<file path="config.mk">
export PLATFORM = asap7
export DESIGN_NAME = regfile_mp
export DESIGN_NICKNAME = d
export VERILOG_FILES = /design/src/rtl/regfile_pkg.sv /design/src/rtl/regfile_lane_merge.sv /design/src/rtl/regfile_mp.sv
export SDC_FILE = /design/constraint.sdc
export NUM_CORES = 1
export LEC_CHECK = 0
export BUFFER_PORTS_ARGS = -buffer_cell BUFx4_ASAP7_75t_R
export CAP_MARGIN = 5
export CORE_MARGIN = 2.5
export CORE_UTILIZATION = 50
export CORNER = WC
export CTS_CLUSTER_SIZE = 8
export DETAILED_ROUTE_END_ITERATION = 6
export GPL_ROUTABILITY_DRIVEN = 0
export PLACE_DENSITY = 0.79
export SKIP_LAST_GASP = 1
export SLEW_MARGIN = 10
export SYNTH_ARGS = -nofsm -noshare
export SYNTH_HDL_FRONTEND = slang
export SYNTH_HIERARCHICAL = 1
export SYNTH_MINIMUM_KEEP_SIZE = 0
export SYNTH_SLANG_ARGS = --single-unit
</file>
<file path="constraint.sdc">
# times in ps, capacitances in fF
create_clock -name clk -period 1270 [get_ports clk]
set_input_delay 127 -clock clk [delete_from_list [all_inputs] [get_ports clk]]
set_output_delay 127 -clock clk [all_outputs]
set_load 0.5 [all_outputs]
</file>
<file path="src/rtl/regfile_pkg.sv">
// regfile_pkg: shared definitions for the multi-port register file.
//   wr_size_e : sub-register write size encodings
//   lane_mask : maps a write size to a byte-lane enable mask
package regfile_pkg;

  // Widest register supported by lane_mask, expressed in byte lanes.
  localparam int MAX_LANES = 64;

  typedef enum logic [1:0] {
    SZ_B0   = 2'b00,  // bits [7:0]
    SZ_B1   = 2'b01,  // bits [15:8]
    SZ_W    = 2'b10,  // bits [15:0]
    SZ_FULL = 2'b11   // all bits
  } wr_size_e;

  // Bit l of the result enables byte lane l. Callers truncate the result
  // to their own lane count.
  function automatic logic [MAX_LANES-1:0] lane_mask(input logic [1:0] size,
                                                     input int nlanes);
    logic [MAX_LANES-1:0] m;
    m = '0;
    case (size)
      SZ_B0:   m[0] = 1'b1;
      SZ_B1:   m[1] = 1'b1;
      SZ_W:    m[1:0] = 2'b11;
      default: m = {MAX_LANES{1'b1}} >> (MAX_LANES - nlanes);
    endcase
    return m;
  endfunction

endpackage

</file>
<file path="src/rtl/regfile_lane_merge.sv">
// regfile_lane_merge: byte-lane merge of one write port onto a register value.
//   old_val in  WIDTH  value before this port's write
//   data    in  WIDTH  right-aligned write data
//   size    in  2      write size (wr_size_e encoding)
//   merged  out WIDTH  old_val with the selected lanes replaced
module regfile_lane_merge
  import regfile_pkg::*;
#(
  parameter int WIDTH = 32
) (
  input  logic [WIDTH-1:0] old_val,
  input  logic [WIDTH-1:0] data,
  input  logic [1:0]       size,
  output logic [WIDTH-1:0] merged
);

  localparam int NL = WIDTH / 8;

  logic [WIDTH-1:0] aligned;
  logic [NL-1:0]    mask;

  always_comb begin
    // A high-byte write carries its byte in data[7:0]; steer it to lane 1.
    aligned = data;
    if (size == SZ_B1) aligned[15:8] = data[7:0];
    mask   = NL'(lane_mask(size, NL));
    merged = old_val;
    for (int l = 0; l < NL; l++) begin
      if (mask[l]) merged[l*8 +: 8] = aligned[l*8 +: 8];
    end
  end

endmodule

</file>
<file path="src/rtl/regfile_mp.sv">
// regfile_mp: parametrised multi-port register file with sub-register writes.
//   clk      in   1          rising-edge clock
//   rst      in   1          asynchronous active-high reset
//   wr_en    in   NWR        per-port write enable
//   wr_addr  in   NWR*AW     per-port register index
//   wr_size  in   NWR*2      per-port write size (wr_size_e)
//   wr_data  in   NWR*WIDTH  per-port right-aligned write data
//   rd_addr  in   NRD*AW     per-port read index
//   rd_data  out  NRD*WIDTH  per-port combinational read data
//   wr_conf  out  1          two enabled ports hit one address on the last edge
// Build option: define REGFILE_BYPASS_EN to forward same-cycle writes to reads.
module regfile_mp
  import regfile_pkg::*;
#(
  parameter int               NREGS     = 8,
  parameter int               WIDTH     = 32,
  parameter int               NRD       = 2,
  parameter int               NWR       = 2,
  parameter logic [WIDTH-1:0] RESET_VAL = '0,
  localparam int              AW        = $clog2(NREGS)
) (
  input  logic                 clk,
  input  logic                 rst,
  input  logic [NWR-1:0]       wr_en,
  input  logic [NWR*AW-1:0]    wr_addr,
  input  logic [NWR*2-1:0]     wr_size,
  input  logic [NWR*WIDTH-1:0] wr_data,
  input  logic [NRD*AW-1:0]    rd_addr,
  output logic [NRD*WIDTH-1:0] rd_data,
  output logic                 wr_conf
);

  logic [WIDTH-1:0] regs_q   [NREGS];
  logic [WIDTH-1:0] regs_d   [NREGS];
  logic [WIDTH-1:0] port_val [NWR];
  logic [NREGS-1:0] wr_dec   [NWR];
  logic             wr_conf_d;
  logic             wr_conf_q;

  // One-hot target register per write port, zero when the port is idle.
  always_comb begin
    for (int p = 0; p < NWR; p++) begin
      wr_dec[p] = '0;
      if (wr_en[p]) wr_dec[p][wr_addr[p*AW +: AW]] = 1'b1;
    end
  end

  // Merge chain: port p starts from the result of the highest lower-numbered
  // enabled port aimed at the same register, or from the register itself.
  // Its own output is therefore the full merge of ports 0..p for that
  // register, so the highest-numbered port wins every lane it touches.
  for (genvar p = 0; p < NWR; p++) begin : g_wp
    logic [AW-1:0]    addr;
    logic [WIDTH-1:0] old_v;
    logic [WIDTH-1:0] new_v;

    assign addr = wr_addr[p*AW +: AW];

    if (p == 0) begin : g_head
      assign old_v = regs_q[addr];
    end else begin : g_link
      for (genvar q = 0; q < p; q++) begin : g_prev
        logic             hit;
        logic [WIDTH-1:0] v;
        assign hit = wr_en[q] && (g_wp[q].addr == addr);
        if (q == 0) begin : g_base
          assign v = hit ? g_wp[0].new_v : regs_q[addr];
        end else begin : g_step
          assign v = hit ? g_wp[q].new_v : g_prev[q-1].v;
        end
      end
      assign old_v = g_prev[p-1].v;
    end

    regfile_lane_merge #(.WIDTH(WIDTH)) u_merge (
      .old_val (old_v),
      .data    (wr_data[p*WIDTH +: WIDTH]),
      .size    (wr_size[p*2 +: 2]),
      .merged  (new_v)
    );

    assign port_val[p] = new_v;
  end

  // Next register contents and conflict detection.
  always_comb begin
    for (int r = 0; r < NREGS; r++) begin
      regs_d[r] = regs_q[r];
      for (int p = 0; p < NWR; p++) begin
        if (wr_dec[p][r]) regs_d[r] = port_val[p];
      end
    end
    wr_conf_d = 1'b0;
    for (int p = 0; p < NWR; p++) begin
      for (int q = p + 1; q < NWR; q++) begin
        if (|(wr_dec[p] & wr_dec[q])) wr_conf_d = 1'b1;
      end
    end
  end

  always_ff @(posedge clk or posedge rst) begin
    if (rst) begin
      for (int r = 0; r < NREGS; r++) regs_q[r] <= RESET_VAL;
      wr_conf_q <= 1'b0;
    end else begin
      for (int r = 0; r < NREGS; r++) regs_q[r] <= regs_d[r];
      wr_conf_q <= wr_conf_d;
    end
  end

  assign wr_conf = wr_conf_q;

  // Read muxes. The forward path is suppressed during reset so reads show
  // the reset contents rather than a write that is about to be dropped.
  always_comb begin
    rd_data = '0;
    for (int q = 0; q < NRD; q++) begin
      rd_data[q*WIDTH +: WIDTH] = regs_q[rd_addr[q*AW +: AW]];
`ifdef REGFILE_BYPASS_EN
      if (!rst) begin
        for (int p = 0; p < NWR; p++) begin
          if (wr_dec[p][rd_addr[q*AW +: AW]]) rd_data[q*WIDTH +: WIDTH] = port_val[p];
        end
      end
`else
`endif
    end
  end

endmodule

</file>
======== Yosys cells after proc, flatten, opt, wreduce, memory -nomap -nowiden ========
Index checks and enable logic that the tools add are counted.
word-level totals
  bits in registers ....................... 257
  output and inout port bits .............. 65
operators by class
  $lt $le $gt $ge ......................... 8
  equality and inequality tests ........... 5
  mux-type cells .......................... 48
  bitwise operators ....................... 5
  reduce and logical (&&, ||, !) cells .... 16
operators with widths
  kind                  number
  $mux W32              25
  $bmux W32 S3          4
  $mux W8               12
  $ge A4 B4 Y1 const B  4
  $not A3 Y4            4
  $reduce_bool A2 Y1    8
  $and A8 B8 Y8         1
  $lt A3 B4 Y1 const B  2
  $reduce_or A8 Y1      1
  $demux W1 S3          2
  $ge A3 B1 Y1 const B  2
  $reduce_or A3 Y1      2
  $eq A2 B1 Y1 const B  2
  $eq A2 B2 Y1 const B  2
  $logic_not A2 Y1      2
  $mux W2               2
  $eq A3 B3 Y1          1
  $logic_and A1 B1 Y1   3
  $mux W1               3

======== Depth between registers and ports, before layout ========
Gate-level depths: netlist (run 1).
  depth after elaboration ................. 8
  mapped depth ............................ 15
  mapped depth without buffers ............ 13

======== By module ========
Netlist (run 1), hierarchy kept.
modules (own cells, without submodules)
  module              instances  cells an instance  area each (µm²)  seq. area each (µm²)
  regfile_mp          1          2,785              341.099          97.424
  regfile_lane_merge  2          93                 8.938            0.000

======== Worst setup path after synthesis (run 1) ========
OpenSTA, ideal clock, no wires.
  path kind ............................... in2reg
  start point ............................. in wr_addr[2]
  end point ............................... reg regs_q[200] (netlist bit)
  library setup time ...................... 12.0 ps
  data arrival time ....................... 703.4 ps
  setup slack ............................. 554.6 ps
  cell stages on the path ................. 15
  cell sequence ........................... BUFx3 NOR2x1 BUFx3 BUFx2 OA211x2 OR4x1 AO21x1 AO21x1 AND2x2 AO31x2 AO21x1 AO21x1 AND3x1 AO21x1 AO21x1
on the way
  longest elaborated chain between the ends .. 8
  elaborated cells on any way between the ends .. 18
RTL lines
  item                                          RTL line                  source
  start, declared                               regfile_mp.sv:25          input logic [NWR*AW-1:0] wr_addr,
  $not A3 Y4 (implied by the code)              regfile_mp.sv:60          assign old_v = regs_q[addr];
  $bmux W32 S3                                  regfile_mp.sv:60
  $mux W32 (implied by the code) (2 in series)  regfile_mp.sv:60
  via g_wp[0].old_v[8]                          regfile_mp.sv:54          logic [WIDTH-1:0] old_v;
  $mux W8                                       regfile_lane_merge.sv:29  if (mask[l]) merged[l*8 +: 8] = aligned[l*8 +: 8];
  via g_wp[0].new_v[8]                          regfile_mp.sv:55          logic [WIDTH-1:0] new_v;
  $mux W32                                      regfile_mp.sv:67          assign v = hit ? g_wp[0].new_v : regs_q[addr];
  via g_wp[1].g_link.g_prev[0].v[8]             regfile_mp.sv:64          logic [WIDTH-1:0] v;
  $mux W8                                       regfile_lane_merge.sv:29
  via g_wp[1].new_v[8]                          regfile_mp.sv:55
  $mux W32                                      regfile_mp.sv:90          if (wr_dec[p][r]) regs_d[r] = port_val[p];
  end, declared                                 regfile_mp.sv:33          logic [WIDTH-1:0] regs_q [NREGS];
The timed path passes the listed nets, and every way through them passes these cells. The select of a mux whose other input is x is not followed.
A chain may end at the register's enable or synchronous reset.

======== Worst setup path in the final report (run 1) ========
  start point ............................. in wr_addr[5]
  end point ............................... reg regs_q[50] (netlist bit)
on the way
  longest elaborated chain between the ends .. 7
  elaborated cells on any way between the ends .. 16
RTL lines
  item
  branches (longest 7 deep; another with $lt A3 B4 Y1)
Several ways; the timed one is not identified. The select of a mux whose other input is x is not followed.

==> metrics, run 1 <==
Slew HR=12.60%; Final nets=3227; PostCTS Resize Cnt=0; final slew viol count=0; CTS max path bufs=3; clk root buf=BUFx8; total CTS buffers=38; post-route cell area=384.3 um2; outcome=finished clean; Most used DFF post-synth=DFFASRHQNx1; n_diodes=0; Synth top area share=27.14%; antenna-violating nets left=0; max incr delay on CP=144 ps; Distinct cells, synth=34; warnings from Yosys=34; final setup violating endpoints=0; Highest Clock Rate=1230 MHz; Die X=31.79 um; Slew @ Worst Pin=279.7 ps; dpl cell area=371.3 um2; critical path's slowest cell=BUFx3; Avg Cell Area, Syn=0.1208 um2; Seq cells post-synth=257; Buf/Inv on CP=4; sequential fraction of the synthesis area=27.14%; postcts setup bufs=0; Area Growth Syn to Fin=7.055%; total core area=707.3 um2; most instantiated cells after synthesis=466 x NAND2x1, 448 x OA211x2, 342 x AO21x1; clock transition at the registers of the reported paths=15 ps; largest net degree at the start of global routing=86; initial core utilization=50.75%; Synth Cell Area=359.0 um2; shortest period the worst path allows=813.1 ps; leading post-synthesis cells by cell area=DFFASRHQNx1 27%, OA211x2 15%, NAND2x1 11%; critical path type=in2reg; All-Layer GR Usage=14.22%; DRT iter0 DRCs=1231; Die Height=31.79 um; CP Capture Type=flip-flop; post-cts hold buffer count=0; H-tree depth=2; Vias per Instance=9.919; max-cap viol count=0; Clock Latency Late Sink=137 ps; Peak supply drop=1.188 mV; clock sink count=257; final hold violation count=0; area leader, netlist=DFFASRHQNx1; vias=33.65k; crit path launch type=input pin; I/O Buffers=148; setup total negative slack=0 ps; Tot Pwr=0.8980 mW; most numerous cell in the Yosys netlist=NAND2x1; skew final=12.34 ps; Detailed Place HPWL=7526 um; sequence of cells on the critical path=BUFx4, INVx3, BUFx3, OR4x1, AND3x1, BUFx2, AO222x2; WL final=12620 um; Leak=3816 nW; num rows=98; vias in the first global route=27.98k; post-route clock period utilization=64.03%; drt pass-1 iters=5; GRT overflow=0; fraction of layout cells with a size suffix above 1=35.51%; critical path's top delay family=buffers and inverters; wire per inst=3.720 um; worst path arrival time=906 ps; WP data required=1363 ps; P per Cell Area=2337 nW/um2; # IOs=149; unrepaired setup endpoints after global routing=no; TritonCTS clock tree=built; synthesized instance count=2971; FFs w/ async S/R, synth=100.0%; detailed-route DRC error count=0; first-pass GRT wire length=17680 um; Hold WC Path Type=in2async; die area=1011 um2; CP Max Fanout=65
[metal layers]
metal | share of wire (%) | up-vias | routed length (um) | global-route usage, %
M7 | 0.095 | - | 12 | 0.07716
M6 | 0.28 | 8 | 35 | 0.1195
M5 | 5.2 | 43 | 660 | 4.460
M4 | 23 | 660 | 2929 | 6.998
M3 | 46 | 4496 | 5755 | 27.66
M2 | 26 | 17430 | 3226 | 30.54
M1 | - | 11010 | - | -
[sequential cells by signal (all words and copies together), names as in the netlist]
signal / cells
regs_q: 256
wr_conf: 1
[final timing paths]
path	start	end	slack [ps]	cells past startpoint
min reg2reg	regs_q[61]$_DFFE_PP0P_	regs_q[61]$_DFFE_PP0P_	113	2
min in group clk	wr_en[0]	wr_conf$_DFF_PP0_	63	2
max reg2reg	regs_q[201]$_DFFE_PP0P_	regs_q[201]$_DFFE_PP0P_	622	12
max in group asynchronous	rst	regs_q[150]$_DFFE_PP0P_	944	4
max	wr_addr[5]	regs_q[50]$_DFFE_PP0P_	457	7
min	rst	regs_q[231]$_DFFE_PP0P_	43	2
[power by group]
part	internal [mW]	leakage [nW]	switching, mW	total (mW)
Sequential	0.221	583	0.0570	0.279
Combinational	0.198	2970	0.172	0.374
Clock	0.156	267	0.0895	0.246
[through the flow]
stage,setup slack (ps),std cells,utilization [%],hold WS [ps]
after global routing,466.7,3392,54.34,42.28
after detailed placement,370.0,3348,52.49,112.8
after CTS,496.7,3391,54.29,43.37
final,456.9,3392,54.34,42.68
after floorplan,532.3,3227,-,108.2
after global placement,380.5,3348,52.49,112.3
[logic make-up (layout without fill, tap and decap cells)]
| logic type | count (synthesis) | in the layout | share of synthesized area (%) |
|---|---|---|---|
| other | 1 | 257 | 0.01218 |
| flip-flops | 257 | 257 | 27.14 |
| AND/OR/NAND/NOR | 1015 | 1015 | 25.53 |
| AO/OA/AOI/OAI | 1107 | 1107 | 36.57 |
| buffers and inverters | 588 | 507 | 10.61 |
| XOR/XNOR | 3 | 3 | 0.1340 |
[cell type report]
class                           instances  area, um2
Clock inverter                          3     0.8602
Timing Repair Buffer                  209      20.85
Sequential cell                       257      97.42
Clock buffer                           40      11.85
Fill cell                            3779      323.0
Inverter                              255      11.49
Tie cell                              257      11.24
Multi-Input combinational cell       2125      223.4
Tap cell                              246      7.173
[cell usage in the layout (no fill, tap or decap), drive strengths merged, types with 103 or more instances in the layout]
cell type  instances
DFFASRHQN        257
AO21             352
AO222            168
NAND2            468
INV              256
TIEHI            257
OA211            448
NOR2             103
OR3              153
BUF              249
Note: power is estimated with default switching activity, not from simulation.
==> inputs of run 2 (changes only) <==
==> constraint.sdc (replaced) <==
# times in ps, capacitances in fF
create_clock -name clk -period 670 [get_ports clk]
set_input_delay 67 -clock clk [delete_from_list [all_inputs] [get_ports clk]]
set_output_delay 67 -clock clk [all_outputs]
set_load 0.5 [all_outputs]
==> run 2 against run 1 <==
Hold slack got worse by 34 ps; clock-buffer cell count is the same; global-route usage rose by 0.14 points; critical endpoint is now regs_q[99]$_DFFE_PP0P_; highest routed layer is now M6.
==> metrics, run 2 (synthesized netlist as in run 1, its figures left out) <==
TritonCTS clock tree=built; Leak=4003 nW; Detailed Place HPWL=8062 um; path depth of the worst reg2reg path=11; largest net degree at the start of global routing=78; Tot Pwr=1.706 mW; hold path cells=2; max-cap viol count=0; Biggest register=regs_q; outcome=finished clean; Setup WS post-layout=63.90 ps; most common cell after layout, fill and taps aside=NAND2x1; drt pass-1 iters=5; Die X=31.79 um; final hold violation count=0; DRT iter0 DRCs=1169; All-Layer GR Usage=14.36%; Largest register FFs=256; worst path arrival time=725 ps; CTS max path bufs=3; detailed-route DRC error count=0; Highest Clock Rate=1650 MHz; final slew viol count=0; worst hold slack=8.880 ps; Gate power share=42.2%; WL M3=5749 um; switching part of the total=35.43%; clk root buf=BUFx8; fraction of layout cells with a size suffix above 1=37.80%; vias in the first global route=28.06k; Clk pwr share=26.8%; WL final=12730 um; wl on M2=3202 um; Buf/Inv on CP=1; Hold WC Path Type=in2reg; Crit path depth=11; CP Max Fanout=7; Vias per Instance=9.773; # fillers=3853; clock sink count=257; max incr delay on CP=122 ps; Internal=1.097 mW; initial core utilization=50.75%; sequence of cells on the critical path=NAND2x1, OA211x2, OR4x1, AND3x1, AO21x1, AND2x2, AO31x2, AND3x1, AO21x1, BUFx2, AO222x2; Slew @ Worst Pin=227.8 ps; critical path type=reg2reg; Peak supply drop=2.494 mV; # IOs=149; final setup violating endpoints=0; critical path's top delay family=compound AO/OA/AOI/OAI gates; Clock Latency Late Sink=137 ps; Multi-input gate area=223.4 um2; shortest period the worst path allows=606.1 ps; GRT overflow=0; critical path's slowest cell=DFFASRHQNx1; H-tree depth=2; P per Cell Area=4329 nW/um2; post-route clock period utilization=90.46%; Slew HR=28.82%; n_diodes=0; final core utilization=55.71%; num rows=98; unrepaired setup endpoints after global routing=no; Final nets=3344; total CTS buffers=38; CP Capture Type=flip-flop; WP data required=789 ps; total core area=707.3 um2; Die Height=31.79 um; wire length on M4=3130 um; FF/Latch Area=97.42 um2; first-pass GRT wire length=17790 um; vias=34.28k; I/O Buffers=148; clock transition at the registers of the reported paths=15 ps; sw power=0.6044 mW; antenna-violating nets left=0; wire per inst=3.630 um; setup total negative slack=0 ps; skew final=15.85 ps; most frequent cells in the layout=466 x NAND2x1, 448 x OA211x2, 342 x AO21x1, 257 x DFFASRHQNx1, 257 x TIEHIx1; sequential power share=30.9%; die area=1011 um2; Area Growth Syn to Fin=9.756%; crit path launch type=flip-flop; dpl ws=-3.963 ps
## run 2: power by group through the flow
stage	clock (mW)	sequential, mW	combinational [mW]
after floorplan	0	0.509	0.591
after global placement	0	0.528	0.699
after detailed placement	0	0.528	0.704
after CTS	0.453	0.525	0.707
after global routing	0.469	0.532	0.743
final	0.458	0.527	0.720
## run 2: final cells by class
type / count / share of cell area, %
clock buffers: 40 / 3.009
clock inverters: 2 / 0.06291
inverters: 255 / 2.935
multi-input cells: 2125 / 56.70
flip-flops and latches: 257 / 24.73
well taps: 246 / 1.821
tie cells: 257 / 2.853
repair buffers: 326 / 7.890
## run 2: stage by stage
step | instances | area (um2)
3_3_place_gp | 3464 | 381.7
6_report | 3508 | 394.0
3_5_place_dp | 3464 | 381.7
4_1_cts | 3508 | 394.0
5_1_grt | 3508 | 394.0
2_1_floorplan | 3227 | 370.2
## run 2: final timing paths
kind                                         start                       to  slack, ps
min in group asynchronous                      rst   regs_q[60]$_DFFE_PP0P_         22
setup / recovery           regs_q[195]$_DFFE_PP0P_   regs_q[99]$_DFFE_PP0P_         64
hold reg to reg            regs_q[248]$_DFFE_PP0P_  regs_q[248]$_DFFE_PP0P_        113
setup reg to reg           regs_q[195]$_DFFE_PP0P_   regs_q[99]$_DFFE_PP0P_         64
max in group asynchronous                      rst  regs_q[210]$_DFFE_PP0P_        404
hold / removal                            wr_en[0]        wr_conf$_DFF_PP0_          9
## run 2: repair_timing
item | 4_1_cts | 5_1_grt
setup buffers | 0 | 0
resized for setup | 0 | 0
hold buffers | 2 | 0
hold endpoints to repair | 69 | 0
## run 2: metal layers
| metal | track usage, % | vias up | part of all wire, % |
|---|---|---|---|
| M1 | - | 11240 | - |
| M5 | 3.922 | 27 | 5.0 |
| M4 | 7.367 | 652 | 25 |
| M7 | 0 | - | 0 |
| M2 | 31.29 | 17700 | 25 |
| M6 | 0 | 0 | 0.16 |
| M3 | 27.85 | 4667 | 45 |
